## src/rtl/pixel_sep_stream.sv

```systemverilog
// pixel_sep_stream: 3-stage streaming 2x2 signed fixed-point separator.
// z1 = W11*a + W12*b, z2 = W21*a + W22*b, rounded half up, Q(FRAC_W) coefficients.
// Coefficient updates are staged in a shadow set and copied to the active
// set only at a frame boundary with the pipeline empty.
// Build option: define SEP_SAT_EN to clamp results to [0, 2^PIX_W-1];
// without it the low PIX_W bits of the rounded result are output (wrap).
module pixel_sep_stream #(
  parameter int unsigned PIX_W  = 8,
  parameter int unsigned COEF_W = 10,
  parameter int unsigned FRAC_W = 8,
  parameter int unsigned NPIX   = 65536
) (
  input  logic                       clk,
  input  logic                       rst,
  input  logic                       coef_wr,
  input  logic [1:0]                 coef_sel,
  input  logic [COEF_W-1:0]          coef_data,
  input  logic                       coef_commit,
  output logic                       commit_pend,
  input  logic                       in_valid,
  output logic                       in_ready,
  input  logic [PIX_W-1:0]           in_a,
  input  logic [PIX_W-1:0]           in_b,
  output logic                       out_valid,
  input  logic                       out_ready,
  output logic [PIX_W-1:0]           out_z1,
  output logic [PIX_W-1:0]           out_z2,
  output logic                       out_last,
  output logic [$clog2(NPIX)-1:0]    pix_idx
);

  localparam int unsigned IDX_W  = $clog2(NPIX);
  localparam int unsigned PROD_W = PIX_W + 1 + COEF_W;
  localparam int unsigned SUM_W  = PIX_W + COEF_W + 2;

  localparam logic [IDX_W-1:0]        IDX_LAST = IDX_W'(NPIX - 1);
  localparam logic signed [COEF_W-1:0] C_ONE   = COEF_W'(2**FRAC_W);
  localparam logic signed [SUM_W-1:0]  RND     = SUM_W'(2**(FRAC_W - 1));

  typedef logic signed [COEF_W-1:0] coef_t;
  typedef logic signed [PROD_W-1:0] prod_t;

  coef_t shadow_q [4];
  coef_t shadow_d [4];
  coef_t active_q [4];

  logic [IDX_W-1:0] pix_idx_q;
  logic             commit_pend_q;

  logic             s1_v_q, s1_last_q;
  logic [PIX_W-1:0] s1_a_q, s1_b_q;

  logic             s2_v_q, s2_last_q;
  prod_t            s2_p_q [4];
  prod_t            prod_d [4];

  logic             out_valid_q, out_last_q;
  logic [PIX_W-1:0] out_z1_q, out_z2_q;
  logic [PIX_W-1:0] z1_d, z2_d;

  logic advance_c, idx_zero_c, in_hs_c, empty_c, copy_c;

  assign advance_c  = !out_valid_q | out_ready;
  assign idx_zero_c = (pix_idx_q == '0);
  assign in_ready   = advance_c & !(commit_pend_q & idx_zero_c);
  assign in_hs_c    = in_valid & in_ready;
  assign empty_c    = !s1_v_q & !s2_v_q & !out_valid_q;
  assign copy_c     = commit_pend_q & idx_zero_c & empty_c;

  assign commit_pend = commit_pend_q;
  assign pix_idx     = pix_idx_q;
  assign out_valid   = out_valid_q;
  assign out_last    = out_last_q;
  assign out_z1      = out_z1_q;
  assign out_z2      = out_z2_q;

  // Shadow set with this cycle's write folded in, so a same-cycle copy sees it.
  always_comb begin
    for (int i = 0; i < 4; i++) shadow_d[i] = shadow_q[i];
    if (coef_wr) shadow_d[coef_sel] = coef_data;
  end

  // Pixel index, pending-commit flag, shadow and active coefficient sets.
  always_ff @(posedge clk) begin
    if (rst) begin
      pix_idx_q     <= '0;
      commit_pend_q <= 1'b0;
      shadow_q[0]   <= C_ONE;
      shadow_q[1]   <= '0;
      shadow_q[2]   <= '0;
      shadow_q[3]   <= C_ONE;
      active_q[0]   <= C_ONE;
      active_q[1]   <= '0;
      active_q[2]   <= '0;
      active_q[3]   <= C_ONE;
    end else begin
      if (in_hs_c) pix_idx_q <= (pix_idx_q == IDX_LAST) ? '0 : pix_idx_q + IDX_W'(1);
      commit_pend_q <= (commit_pend_q & !copy_c) | coef_commit;
      for (int i = 0; i < 4; i++) begin
        shadow_q[i] <= shadow_d[i];
        if (copy_c) active_q[i] <= shadow_d[i];
      end
    end
  end

  // S1: capture the accepted pair and its end-of-frame flag.
  always_ff @(posedge clk) begin
    if (rst) begin
      s1_v_q    <= 1'b0;
      s1_last_q <= 1'b0;
      s1_a_q    <= '0;
      s1_b_q    <= '0;
    end else if (advance_c) begin
      s1_v_q    <= in_hs_c;
      s1_last_q <= in_hs_c & (pix_idx_q == IDX_LAST);
      s1_a_q    <= in_a;
      s1_b_q    <= in_b;
    end
  end

  logic signed [PIX_W:0] a_ext, b_ext;
  assign a_ext = signed'({1'b0, s1_a_q});
  assign b_ext = signed'({1'b0, s1_b_q});

  // Four signed products against the active coefficient set.
  always_comb begin
    prod_d[0] = PROD_W'(a_ext) * PROD_W'(active_q[0]);
    prod_d[1] = PROD_W'(b_ext) * PROD_W'(active_q[1]);
    prod_d[2] = PROD_W'(a_ext) * PROD_W'(active_q[2]);
    prod_d[3] = PROD_W'(b_ext) * PROD_W'(active_q[3]);
  end

  // S2: register products.
  always_ff @(posedge clk) begin
    if (rst) begin
      s2_v_q    <= 1'b0;
      s2_last_q <= 1'b0;
      for (int i = 0; i < 4; i++) s2_p_q[i] <= '0;
    end else if (advance_c) begin
      s2_v_q    <= s1_v_q;
      s2_last_q <= s1_last_q;
      for (int i = 0; i < 4; i++) s2_p_q[i] <= prod_d[i];
    end
  end

  logic signed [SUM_W-1:0] sum1_c, sum2_c, sh1_c, sh2_c;
  assign sum1_c = SUM_W'(s2_p_q[0]) + SUM_W'(s2_p_q[1]) + RND;
  assign sum2_c = SUM_W'(s2_p_q[2]) + SUM_W'(s2_p_q[3]) + RND;
  assign sh1_c  = sum1_c >>> FRAC_W;
  assign sh2_c  = sum2_c >>> FRAC_W;

`ifdef SEP_SAT_EN
  localparam logic signed [SUM_W-1:0] PIX_MAX = SUM_W'(2**PIX_W - 1);

  function automatic logic [PIX_W-1:0] clip(input logic signed [SUM_W-1:0] v);
    if (v[SUM_W-1])      return '0;
    else if (v > PIX_MAX) return '1;
    else                 return v[PIX_W-1:0];
  endfunction

  // Clamp rounded sums into the pixel range.
  always_comb begin
    z1_d = clip(sh1_c);
    z2_d = clip(sh2_c);
  end
`else
  logic unused_wrap_bits;
  assign unused_wrap_bits = ^{sh1_c[SUM_W-1:PIX_W], sh2_c[SUM_W-1:PIX_W]};

  // Keep the low pixel bits of the rounded sums.
  always_comb begin
    z1_d = sh1_c[PIX_W-1:0];
    z2_d = sh2_c[PIX_W-1:0];
  end
`endif

  // S3: output register, held while the sink stalls.
  always_ff @(posedge clk) begin
    if (rst) begin
      out_valid_q <= 1'b0;
      out_last_q  <= 1'b0;
      out_z1_q    <= '0;
      out_z2_q    <= '0;
    end else if (advance_c) begin
      out_valid_q <= s2_v_q;
      out_last_q  <= s2_last_q;
      out_z1_q    <= z1_d;
      out_z2_q    <= z2_d;
    end
  end

endmodule

```

## config.mk

```make
export PLATFORM = ihp-sg13g2
export DESIGN_NAME = pixel_sep_stream
export DESIGN_NICKNAME = d
export VERILOG_FILES = /design/src/rtl/pixel_sep_stream.sv
export SDC_FILE = /design/constraint.sdc
export NUM_CORES = 1
export LEC_CHECK = 0
export BUFFER_PORTS_ARGS = -buffer_cell sg13g2_buf_2
export CAP_MARGIN = 20
export CORE_MARGIN = 20
export CORE_UTILIZATION = 65
export CTS_BUF_LIST = sg13g2_buf_8
export DETAILED_ROUTE_END_ITERATION = 12
export PLACE_DENSITY = 0.83
export SKIP_LAST_GASP = 1
export SYNTH_ARGS = -nofsm -noshare
export SYNTH_HDL_FRONTEND = slang
export SYNTH_SLANG_ARGS = --single-unit
export TNS_END_PERCENT = 30
```

## constraint.sdc

```tcl
create_clock -name clk -period 3.7 [get_ports clk]
set_input_delay 0.74 -clock clk [delete_from_list [all_inputs] [get_ports clk]]
set_output_delay 0.74 -clock clk [all_outputs]
set_load 0.01 [all_outputs]
```

# --- Yosys cells after proc, flatten, opt, wreduce, memory -nomap -nowiden ---
# Memory sizes are Yosys's and may differ from the RTL's.
# Cells that the tools add are included.
word_totals:
  register_bits: 55
  mem_bits_rw: 156
  n_memories: 3
  output_inout_bits: 36
classes:
  multipliers: 4
  bitwise_logic: 23
  n_lt_le_gt_ge: 2
  n_reduce_logical: 7
  n_addsub: 5
  n_eq_ne: 1
  n_mux: 26
mem_list:
  columns: ["name", "words", "width", "rd", "rd_ports_with_merged_regs", "wr", "line", "source"]
  rows:
  - ["s2_p_q", 4, 19, 4, 0, 4, "54", "prod_t s2_p_q [4];"]
  - ["active_q", 4, 10, 4, 0, 4, "45", "coef_t active_q [4];"]
  - ["shadow_q", 4, 10, 4, 0, 4, "43", "coef_t shadow_q [4];"]
op_table:
  columns: ["operator", "n"]
  rows:
  - ["$mux 10", 9]
  - ["$mul 9x10->19", 4]
  - ["$mux 19", 4]
  - ["$bwmux 40", 1]
  - ["$mux 40", 1]
  - ["$add 16x16->16", 2]
  - ["$add 16x9->16 const B", 2]
  - ["$demux 10 s2", 1]
  - ["$add 16x1->16 const B", 1]
  - ["$eq 16x16->1 const B", 1]
  - ["$logic_not 16->1", 1]
  - ["$mux 16", 1]
  - ["$or 1x1->1", 14]
  - ["$mux 1", 9]
  - ["$and 1x1->1", 8]
  - ["$logic_not 1->1", 5]
  - ["$ge 3x3->1 const B", 1]
  - ["$lt 3x1->1 const B", 1]
  - ["$not 2->3", 1]
  - ["$logic_and 1x1->1", 1]

# --- Longest topological paths before layout ---
# Gate-level depths: netlist of run 1.
depth:
  depth_word: 8
  mapped_depth: 25
  mapped_depth_nobuf: 19

# --- Worst setup path before layout of run 1 ---
# Ideal clock, no wire load.
synth_timing:
  path_kind: "reg2reg"
  startpoint: "register s1_b_q[1]"
  endpoint: "memory s2_p_q[0][72] (netlist bit)"
  path_stages_with_launch: 24
  arrival_ns: 2.640
  required_ns: 3.578
  n_path_buf: 4
  path_slack_ns: 0.938
  path_cell_list: "dfrbpq_1 buf_8 buf_16 a22oi_1 o21ai_1 xor2_1 xnor2_1 xnor2_1 buf_8 mux2_1 a22oi_1 a221oi_1 nor4_1 nand2b_2 o21ai_1 a22oi_1 nor2_2 buf_4 o21ai_1 a21oi_1 a221oi_1 a21oi_2 xnor2_1 a21oi_2"
synth_lines:
  columns: ["element", "line", "source"]
  rows:
  - ["from (decl)", "51", "logic [PIX_W-1:0] s1_a_q, s1_b_q;"]
  - ["from (signal assigned)", "117", "s1_b_q <= in_b;"]
  - ["to (decl)", "54", null]

==> reports/results.txt, run 1 <==
period utilization: 92.0%
grt ovf: 0
Crit Path Max Fanout: 8
GRT Total Usage: 12.6%
Comb power frac: 12.5%
max layer used: Metal5
post-synthesis sequential area ratio: 22.8%
total wire length: 87400 um
first-pass GRT wire length: 137000 um
CP startpoint kind: flip-flop
Syn Inst Count: 3513
# setup viols final: 0
Metal3 WL: 36500 um
Post-DP Area: 43200 um2
Pleak: 1480 nW
dpl hpwl: 71600 um
DR vias: 23700
Routed Metal4 length: 6480 um
CP Data Arrival Time: 3590 ps
area of the die: 87900 um2
Final Hold Fails: 0
Internal: 0.00423 W
f_max: 0.294 GHz
share of power burned in registers: 57.1%
CP max-delay cell: dfrbpq_1
WS Path Type: flip-flop to flip-flop
required time of the critical path: 3890 ps
DR iter-0 viols: 1674
Final nets: 3796
Yosys warning count: 1
Tmin final: 3400 ps
Setup crit start: s1_b_q[4]$_SDFFE_PP0P_
Seq cells post-synth: 199
die span in y: 297 um
total clock sinks: 199
worst-margin pin slew: 494 ps
outcome: finished with violations
failing checks: fanout limit
Slew Viols, Final: 0
most frequent cell after synthesis: nand2_1
CTS tree: built
Max Cap Viol: 0
Port Buffers: 69
RSZ-0062 raised after global routing: false
normalized max-slew margin: 80.3%
number of tapcells: 0
GP Congestion: 0.508
Synth cell types: 38
layout cell share with drive strength beyond 1: 4.38%
H-tree depth: 5
Final Skew: 9.45 ps
CTS Hold Buffers Added: 0
I/O pin cnt: 70
DRC viols: 0
pwr/cell area: 120 nW/um2
top_reg_cell synth: dfrbpq_1
Antenna Nets Post-Route: 0
Cell Rows: 67
Power Total: 0.00535 W
switching part of the total power: 20.9%
Synth top area share: 22.8%
P&R area growth vs syn: 3.86%
Top cell by count, worst path: xnor2_1
Hold WC Path Type: flip-flop to flip-flop
Longest Clk Path Bufs: 3
number of global-route vias before repair: 21700
Worst-path clk slew: 30 ps
dominant cell type by area after synthesis: dfrbpq_1
DIE WIDTH: 297 um
clk root buf: buf_8
Max IR drop VDD: 7.02 mV
first drt pass iteration count: 5
syn_area_per_cell: 12.2 um2
Setup crit end kind: flip-flop
Metal2 wire length: 44200 um
most common library cells after synthesis: 580 x nand2_1, 380 x xnor2_1, 331 x nor2_1, 316 x o21ai_1, 234 x a21oi_1
initial antenna violation count: 0
reg-to-reg startpoint: s1_b_q[4]$_SDFFE_PP0P_
sw power: 0.00112 W
Final Instance Area: 44400 um2
Post-Syn Area: 42800 um2
vias per inst: 6.29
largest net degree at the start of global routing: 17
Starting Density: 65.9%
worst path cell trace: buf_1, buf_1, nand2_1, xor2_1, xnor2_1, xnor2_1, xnor2_1, xnor2_1, a21o_1, o21ai_1, a221oi_1, and2_1, nor3_1, o21ai_1, nand3_1, a221oi_1, or2_1, a21oi_1, xnor2_1, nand2_1, a21oi_1
WP buf/inv: 2
wire length per cell: 23.2 um
Area contributors post-synth: dfrbpq_1 23%, xnor2_1 13%, nand2_1 9.8%, o21ai_1 6.7%, nor2_1 5.6%
CP delay by family, top: XOR/XNOR gates
setup_tns: 0 ps
worst skew pair latency: 320 ps
ant diodes: 0
HP Start: out_z1[4]$_SDFFE_PP0P_
Num CTS Buffers: 49
clock share of power: 30.4%
CP peak stage delay: 260 ps
area of the core: 64900 um2
max-fanout violation count: 1
[flip-flops by register name, summed over array words and instances (netlist names), 8 cells and up]
register and cells:
active_q 40, out_z2 8, s1_b_q 8, out_z1 8
s2_p_q 64, pix_idx 16, shadow_q 40, s1_a_q 8
[repair_timing]
action,in CTS,in global routing
setup endpoints to repair,0,3
setup buffers,0,7
gates resized for setup,0,0
[power groups by stage]
stage | logic, W | registers (W) | clock network [W]
floorplan | 0.000553 | 0.00305 | 0
global placement | 0.000633 | 0.00308 | 0
detailed placement | 0.000655 | 0.00308 | 0
CTS | 0.000659 | 0.00305 | 0.00164
global route | 0.000735 | 0.00306 | 0.00173
finish | 0.000670 | 0.00305 | 0.00163
[tightest hold or removal path, cell delays in order, from the launching register on]
cell and delay, ps:
dfrbpq_1 170, nand2_1 30, a21oi_1 50
[cell usage in the layout (no fill, tap or decap), types with 99 or more instances in the layout]
cell type | netlist | layout
a21oi_1 | 234 | 234
dfrbpq_1 | 199 | 199
o21ai_1 | 316 | 316
buf_1 | 212 | 250
a22oi_1 | 99 | 99
xor2_1 | 150 | 150
and2_1 | 100 | 100
xnor2_1 | 380 | 380
nand2_1 | 580 | 580
inv_1 | 105 | 112
tiehi | 1 | 199
nor2_1 | 331 | 331
[logic make-up after synthesis]
family | Yosys count | synth area share, %
other cells | 1 | 0.0170
flops | 199 | 22.8
compound gates | 730 | 16.8
buf+inv | 431 | 9.48
mux | 74 | 3.14
xor+xnor | 530 | 18.0
simple gates | 1548 | 29.8
[worst paths after layout]
path	endpoint	slack, ps	depth (start not counted)
max	s2_p_q[0][34]$_SDFFCE_PN0P_	300	21
max reg2reg	s2_p_q[0][34]$_SDFFCE_PN0P_	300	21
min reg2reg	out_z1[4]$_SDFFE_PP0P_	290	2
min	out_z1[4]$_SDFFE_PP0P_	290	2
[stage by stage]
step / hold WS [ps] / std cells / worst slack, ps / utilization, %
CTS: 296 / 3760 / 278 / 68.4
global route: 310 / 3767 / 19.2 / 68.4
finish: 291 / 3767 / 295 / 68.4
global placement: 283 / 3704 / 487 / 66.5
detailed placement: 286 / 3704 / 310 / 66.5
floorplan: 273 / 3711 / 938 / -
[routing by layer]
| layer | vias up | global-route usage (%) |
|---|---|---|
| Metal5 | - | 0 |
| Metal4 | 16 | 0.915 |
| Metal3 | 1120 | 19.0 |
| Metal2 | 10600 | 31.9 |
| Metal1 | 12000 | - |
[final cells by class]
class | instances | area [um2]
multi-input combinational | 2882 | 29000
fill | 3363 | 20500
sequential | 199 | 9750
timing repair buffer | 326 | 2500
tie | 199 | 1440
clock buffer | 49 | 1160
inverter | 105 | 572
clock inverter | 7 | 38.1
(Power assumes the default switching activity.)
==> inputs of run 2 (changes only) <==
--- a/config.mk
+++ b/config.mk
@@ -5,13 +5,14 @@
 export SDC_FILE = /design/constraint.sdc
 export NUM_CORES = 1
 export LEC_CHECK = 0
+export ABC_AREA = 1
 export BUFFER_PORTS_ARGS = -buffer_cell sg13g2_buf_2
 export CAP_MARGIN = 20
 export CORE_MARGIN = 20
 export CORE_UTILIZATION = 65
 export CTS_BUF_LIST = sg13g2_buf_8
 export DETAILED_ROUTE_END_ITERATION = 12
-export PLACE_DENSITY = 0.83
+export PLACE_DENSITY = 0.84
 export SKIP_LAST_GASP = 1
 export SYNTH_ARGS = -nofsm -noshare
 export SYNTH_HDL_FRONTEND = slang
==> run 2 against run 1 <==
Against the previous run:
- the run still ends with fanout limit unresolved
- non-clock buffer count fell by 127
- power rose by 1.7%
- synthesized area shrank 14%
- register-to-register slack better by 240 ps
- critical path depth grew 7
- hold slack got worse by 6.8 ps
- clock skew rose by 2.6 ps
- cell count fell by 11%
- sequential share of layout area increased by 3.0 points
- critical endpoint is now s2_p_q[0][14]$_SDFFCE_PN0P_
- largest cell class unchanged
==> reports/results.txt, run 2 <==
outcome: finished with violations
failing checks: fanout limit
post-synthesis sequential area ratio: 26.5% (+3.7 points)
Starting Density: 66.0% (+0.097 points)
worst-margin pin slew: 565 ps (+70.5 ps)
dominant cell type by area after synthesis: dfrbpq_1
Yosys warning count: 1 (unchanged)
Seq cells post-synth: 199 (unchanged)
Largest regs: s2_p_q x64, active_q x40, shadow_q x40
CP startpoint kind: flip-flop
most frequent cells in the layout: 627 x nand2_1, 372 x inv_1, 311 x xnor2_1
Pleak: 1200 nW (-19%)
CP peak stage delay: 250 ps (about the same)
normalized max-slew margin: 77.5% (-2.8 points)
Hold WC Path Type: flip-flop to flip-flop
top_reg_cell synth: dfrbpq_1
DRC viols: 0 (unchanged)
area of the core: 55700 um2 (-14%)
f_max: 0.316 GHz (+7.6%)
Syn Inst Count: 3053 (-13%)
Reg area: 9750 um2 (unchanged)
WP buf/inv: 3 (+1)
Area contributors post-synth: dfrbpq_1 27%, nand2_1 12%, xnor2_1 12%, xor2_1 8.4%, o21ai_1 7.0%
DR iter-0 viols: 1165 (-30%)
max-fanout violation count: 1 (unchanged)
largest net degree at the start of global routing: 17 (unchanged)
I/O pin cnt: 70 (unchanged)
Antenna Nets Post-Route: 0 (unchanged)
postcts setup bufs: 0 (unchanged)
P&R area growth vs syn: 6.26%
GRT Total Usage: 11.8% (-0.79 points)
Cell Rows: 62 (-7.5%)
most frequent cell after synthesis: nand2_1
post-CTS sizing: 0 (unchanged)
number of global-route vias before repair: 18400 (-15%)
Crit Path Max Fanout: 7 (-1)
Metal2 wire length: 36300 um (-18%)
Metal3 WL: 29200 um (-20%)
setup_tns: 0 ps (unchanged)
Setup WS pre-CTS: 639 ps (+329 ps)
Post-Syn Area: 36700 um2 (-14%)
Final Hold Fails: 0 (unchanged)
DIE WIDTH: 278 um (-6.3%)
Slew Viols, Final: 0 (unchanged)
Final Skew: 12.0 ps (+2.57 ps)
RSZ-0062 raised after global routing: false
Most flops, register: s2_p_q
Worst-path clk slew: 40 ps (about the same)
Top cell by count, worst path: nand2_2
period utilization: 85.5% (-6.5 points)
required time of the critical path: 3890 ps (about the same)
most common library cells after synthesis: 627 x nand2_1, 365 x inv_1, 311 x xnor2_1, 285 x o21ai_1, 241 x nor2_1
area of the die: 77200 um2 (-12%)
Multi-input gate area: 23100 um2 (-20%)
ant diodes: 0 (unchanged)
pwr/cell area: 139 nW/um2 (+16%)
CP max-delay cell: dfrbpq_1
number of tapcells: 0 (unchanged)
Synth cell types: 35 (-7.9%)
die span in y: 278 um (-6.3%)
total clock sinks: 199 (unchanged)
syn_area_per_cell: 12.0 um2 (-1.2%)
worst skew pair latency: 320 ps (about the same)
first drt pass iteration count: 4 (-1)
Routed Metal4 length: 4520 um (-30%)
vias per inst: 5.70 (-9.4%)
Final Worst Setup Slack: 537 ps (+242 ps)
GP Congestion: 0.528 (+4.1%)
CTS tree: built
Longest Clk Path Bufs: 3 (unchanged)
Num CTS Buffers: 49 (unchanged)
CP delay by family, top: simple AND/OR/NAND/NOR gates
Max IR drop VDD: 3.05 mV (-57%)
fill cell count: 2892 (-14%)
dpl hpwl: 58500 um (-18%)
grt ovf: 0 (unchanged)
initial antenna violation count: 0 (unchanged)
commonest non-fill, non-tap cell in the layout: nand2_1
wire length per cell: 20.8 um (-10%)
CP Data Arrival Time: 3350 ps (-240 ps)
Largest register FFs: 64 (unchanged)
WS Path Type: flip-flop to flip-flop
total wire length: 70100 um (-20%)
# setup viols final: 0 (unchanged)
Port Buffers: 69 (unchanged)
CTS Hold Buffers Added: 0 (unchanged)
DR vias: 19200 (-19%)
Tmin final: 3160 ps (-242 ps)
Final nets: 3397 (-11%)
Setup crit end kind: flip-flop
clk root buf: buf_8
H-tree depth: 5 (unchanged)
first-pass GRT wire length: 112000 um (-18%)
Max Cap Viol: 0 (unchanged)
layout cell share with drive strength beyond 1: 6.41% (+2.0 points)
Synth top area share: 26.5% (+3.7 points)
## run 2: where the power goes
part	internal (W)	switching, W	total [W]
combinational	0.000266	0.000452	0.000718
sequential	0.00304	0.0000605	0.00310
clock	0.000977	0.000638	0.00162
## run 2: cell type report
class	instances	area share (%)
Multi-Input combinational cell	2344	59.0
Sequential cell	199	25.0
Inverter	371	5.21
Timing Repair Buffer	199	4.02
Tie cell	199	3.70
Clock buffer	49	2.96
Clock inverter	7	0.0976
## run 2: final timing paths
check | startpoint | end | slack (ps) | cells past startpoint
hold reg to reg | out_z2[4]$_SDFFE_PP0P_ | out_z2[4]$_SDFFE_PP0P_ | 280 | 2
hold / removal | out_z2[4]$_SDFFE_PP0P_ | out_z2[4]$_SDFFE_PP0P_ | 280 | 2
setup reg to reg | s1_a_q[1]$_SDFFE_PP0P_ | s2_p_q[0][14]$_SDFFCE_PN0P_ | 540 | 28
setup / recovery | s1_a_q[1]$_SDFFE_PP0P_ | s2_p_q[0][14]$_SDFFCE_PN0P_ | 540 | 28
## run 2: logic make-up (layout without fill, tap and decap cells)
group	Yosys count	in the layout	share of synthesized area, %
simple gates	1294	1294	28.4
compound gates	526	526	13.7
xor+xnor	524	524	20.7
buf+inv	509	626	10.7
flops	199	199	26.5
other cells	1	199	0.0198
## run 2: worst register-to-register path, delay by kind of cell (launching register included)
kind	cells	stage delay, ps
AND/OR/NAND/NOR	17	1070
XOR/XNOR	6	920
buffers and inverters	3	510
AO/OA/AOI/OAI	2	300
flip-flops	1	250
## run 2: metal layers
layer	vias to the layer above	track usage [%]	part of all wire [%]
Metal1	10100	-	-
Metal2	8415	30.2	52
Metal5	-	0	0.16
Metal3	697	17.9	42
Metal4	6	0.531	6.4
## run 2: stage by stage
stage	instances	hold slack, ps	util, %	power, W	cell area [um2]
6_report	3368	284	70.1	0.00544	39000
2_1_floorplan	3251	268	-	0.00370	38200
3_5_place_dp	3312	281	68.0	0.00384	37900
4_1_cts	3368	291	70.1	0.00544	39000
3_3_place_gp	3312	277	68.0	0.00381	37900
5_1_grt	3368	306	70.1	0.00561	39000
==> inputs of run 3 (changes only) <==
--- a/config.mk
+++ b/config.mk
@@ -8,6 +8,7 @@
 export ABC_AREA = 1
 export BUFFER_PORTS_ARGS = -buffer_cell sg13g2_buf_2
 export CAP_MARGIN = 20
+export CORE_ASPECT_RATIO = 1.25
 export CORE_MARGIN = 20
 export CORE_UTILIZATION = 65
 export CTS_BUF_LIST = sg13g2_buf_8
==> run 3 against run 2 <==
Against the previous run:
- maximum frequency up 6.5%
- highest routed layer unchanged
- sequential share of layout area is essentially flat
- setup slack better by 190 ps
- critical path depth shrank 1
- via count rose by 0.89%
- sequential power hardly changed
- the run still ends with fanout limit unresolved
- global-route usage hardly changed
- core utilization is 0.38 points higher
- sequential cell count unchanged
- first-iteration DRC count up 5.6%
- die area rose by 0.15%
- hold slack worse by 0.74 ps
==> reports/results.txt, run 3 (synthesized netlist as in run 2, its figures left out) <==
outcome: finished with violations
failing checks: fanout limit
Largest regs: s2_p_q x64, active_q x40, shadow_q x40
CTS tree: built
area of the die: 77300 um2 (+0.15%)
I/O pin cnt: 70 (unchanged)
Routed Metal4 length: 4680 um (+3.7%)
Max Cap Viol: 0 (unchanged)
Longest Clk Path Bufs: 3 (unchanged)
CTS Hold Buffers Added: 0 (unchanged)
sw power: 0.00114 W (-0.50%)
share of power burned in registers: 57.1% (about the same)
GP Congestion: 0.525 (-0.64%)
total wire length: 70000 um (-0.24%)
Final nets: 3390 (-0.21%)
Power Total: 0.00543 W (-0.12%)
initial antenna violation count: 0 (unchanged)
area of the core: 55300 um2 (-0.63%)
normalized max-slew margin: 78.7% (+1.3 points)
grt ovf: 0 (unchanged)
GRT Total Usage: 11.9% (+0.041 points)
Num CTS Buffers: 49 (unchanged)
number of global-route vias before repair: 18500 (+0.53%)
hold depth: 2 (unchanged)
Comb power frac: 13.3% (about the same)
P&R area growth vs syn: 6.16% (about the same)
DIE WIDTH: 253 um (-9.0%)
DR vias: 19400 (+0.89%)
first-pass GRT wire length: 112000 um (+0.18%)
# setup viols final: 0 (unchanged)
Worst-path clk slew: 30 ps (about the same)
clock share of power: 29.6% (about the same)
WS Path Type: flip-flop to flip-flop
layout cell share with drive strength beyond 1: 6.52% (+0.10 points)
Pleak: 1190 nW (-0.93%)
total clock sinks: 199 (unchanged)
setup_tns: 0 ps (unchanged)
first drt pass iteration count: 5 (+1)
DR iter-0 viols: 1230 (+5.6%)
Final Skew: 15.6 ps (+3.60 ps)
Setup crit end kind: flip-flop
required time of the critical path: 3890 ps (about the same)
DRC viols: 0 (unchanged)
most frequent cells in the layout: 627 x nand2_1, 372 x inv_1, 311 x xnor2_1
fill cell count: 2852 (-1.4%)
CP Data Arrival Time: 3160 ps (-190 ps)
CP startpoint kind: flip-flop
Most flops, register: s2_p_q
commonest non-fill, non-tap cell in the layout: nand2_1
Metal2 wire length: 37600 um (+3.7%)
Internal: 0.00428 W (about the same)
switching part of the total power: 21.1% (-0.081 points)
Port Buffers: 69 (unchanged)
max-fanout violation count: 1 (unchanged)
postcts setup bufs: 0 (unchanged)
final core occ: 70.5% (+0.38 points)
Tmin final: 2970 ps (-193 ps)
Cell Rows: 69 (+11%)
Metal3 WL: 27700 um (-5.3%)
number of tapcells: 0 (unchanged)
Largest register FFs: 64 (unchanged)
Crit Path Max Fanout: 7 (unchanged)
worst-margin pin slew: 533 ps (-31.4 ps)
ant diodes: 0 (unchanged)
post-CTS sizing: 0 (unchanged)
wire length per cell: 20.8 um (about the same)
dpl hpwl: 58400 um (-0.32%)
H-tree depth: 5 (unchanged)
Slew Viols, Final: 0 (unchanged)
largest net degree at the start of global routing: 17 (unchanged)
period utilization: 80.3% (-5.2 points)
f_max: 0.337 GHz (+6.5%)
vias per inst: 5.76 (+1.1%)
worst skew pair latency: 320 ps (about the same)
die span in y: 306 um (+10%)
Final Hold Fails: 0 (unchanged)
reg2reg path depth: 27 (-3.6%)
Starting Density: 66.4% (+0.42 points)
clk root buf: buf_8
Antenna Nets Post-Route: 0 (unchanged)
max layer used: Metal5
pwr/cell area: 139 nW/um2 (about the same)
RSZ-0062 raised after global routing: false
Hold WC Path Type: flip-flop to flip-flop
Max IR drop VDD: 3.69 mV (+21%)
-- run 3: cell count changes in the layout (fill, tap and decap cells not counted) --
cell / change
buf_4: +2
buf_1: -10
buf_2: +1
-- run 3: stage by stage --
stage / area (um2) / hold WS, ps / worst slack (ps) / cells
after floorplan: 38200 / 268 / 1320 / 3251
after global placement: 37800 / 276 / 918 / 3305
after detailed placement: 37800 / 280 / 764 / 3305
after CTS: 39000 / 289 / 746 / 3361
after global routing: 39000 / 303 / 388 / 3361
final: 39000 / 284 / 730 / 3361
-- run 3: worst max-delay path, cell delays in order (launching register included) --
cell      delay [ps]
dfrbpq_1         210
buf_1            200
buf_1            210
nand2_2          110
xor2_1           140
a21oi_1          140
xnor2_1          140
xnor2_1          130
xor2_1           180
xnor2_1          150
xnor2_1          140
xor2_1           160
nand2b_2          70
nand2b_2          50
nand2_2           50
nand2_2           40
nand2_1           60
nand2_2           60
nand3_1           90
nand2b_2          60
nand2_1           70
nand2_2           50
nand2b_2          40
nand2_1           50
nand2_2           60
a21oi_1           80
nand2b_1          80
nand2_1           40
-- run 3: power groups by stage --
stage,logic [W],clock network (W),registers [W]
5_1_grt,0.000796,0.00171,0.00311
4_1_cts,0.000712,0.00161,0.00310
3_5_place_dp,0.000709,0,0.00313
3_3_place_gp,0.000685,0,0.00313
6_report,0.000721,0.00161,0.00310
2_1_floorplan,0.000597,0,0.00310
-- run 3: cell type report --
cell class / count / area [um2] / area share, %
Tie cell: 199 / 1440 / 3.70
Multi-Input combinational cell: 2344 / 23100 / 59.1
Timing Repair Buffer: 192 / 1530 / 3.93
Clock buffer: 49 / 1160 / 2.96
Inverter: 371 / 2030 / 5.21
Sequential cell: 199 / 9750 / 25.0
Clock inverter: 7 / 38.1 / 0.0977
-- run 3: path summary, 6_finish.rpt --
kind,start,to,slack [ps]
max reg2reg,s1_b_q[4]$_SDFFE_PP0P_,s2_p_q[0][33]$_SDFFCE_PN0P_,730
min,out_z2[2]$_SDFFE_PP0P_,out_z2[2]$_SDFFE_PP0P_,280
max,s1_b_q[4]$_SDFFE_PP0P_,s2_p_q[0][33]$_SDFFCE_PN0P_,730
min reg2reg,out_z2[2]$_SDFFE_PP0P_,out_z2[2]$_SDFFE_PP0P_,280
-- run 3: per-layer routing --
metal	GRT usage, %	vias up
Metal1	-	10000
Metal2	31.7	8606
Metal3	16.9	706
Metal4	0.507	2
Metal5	0	-
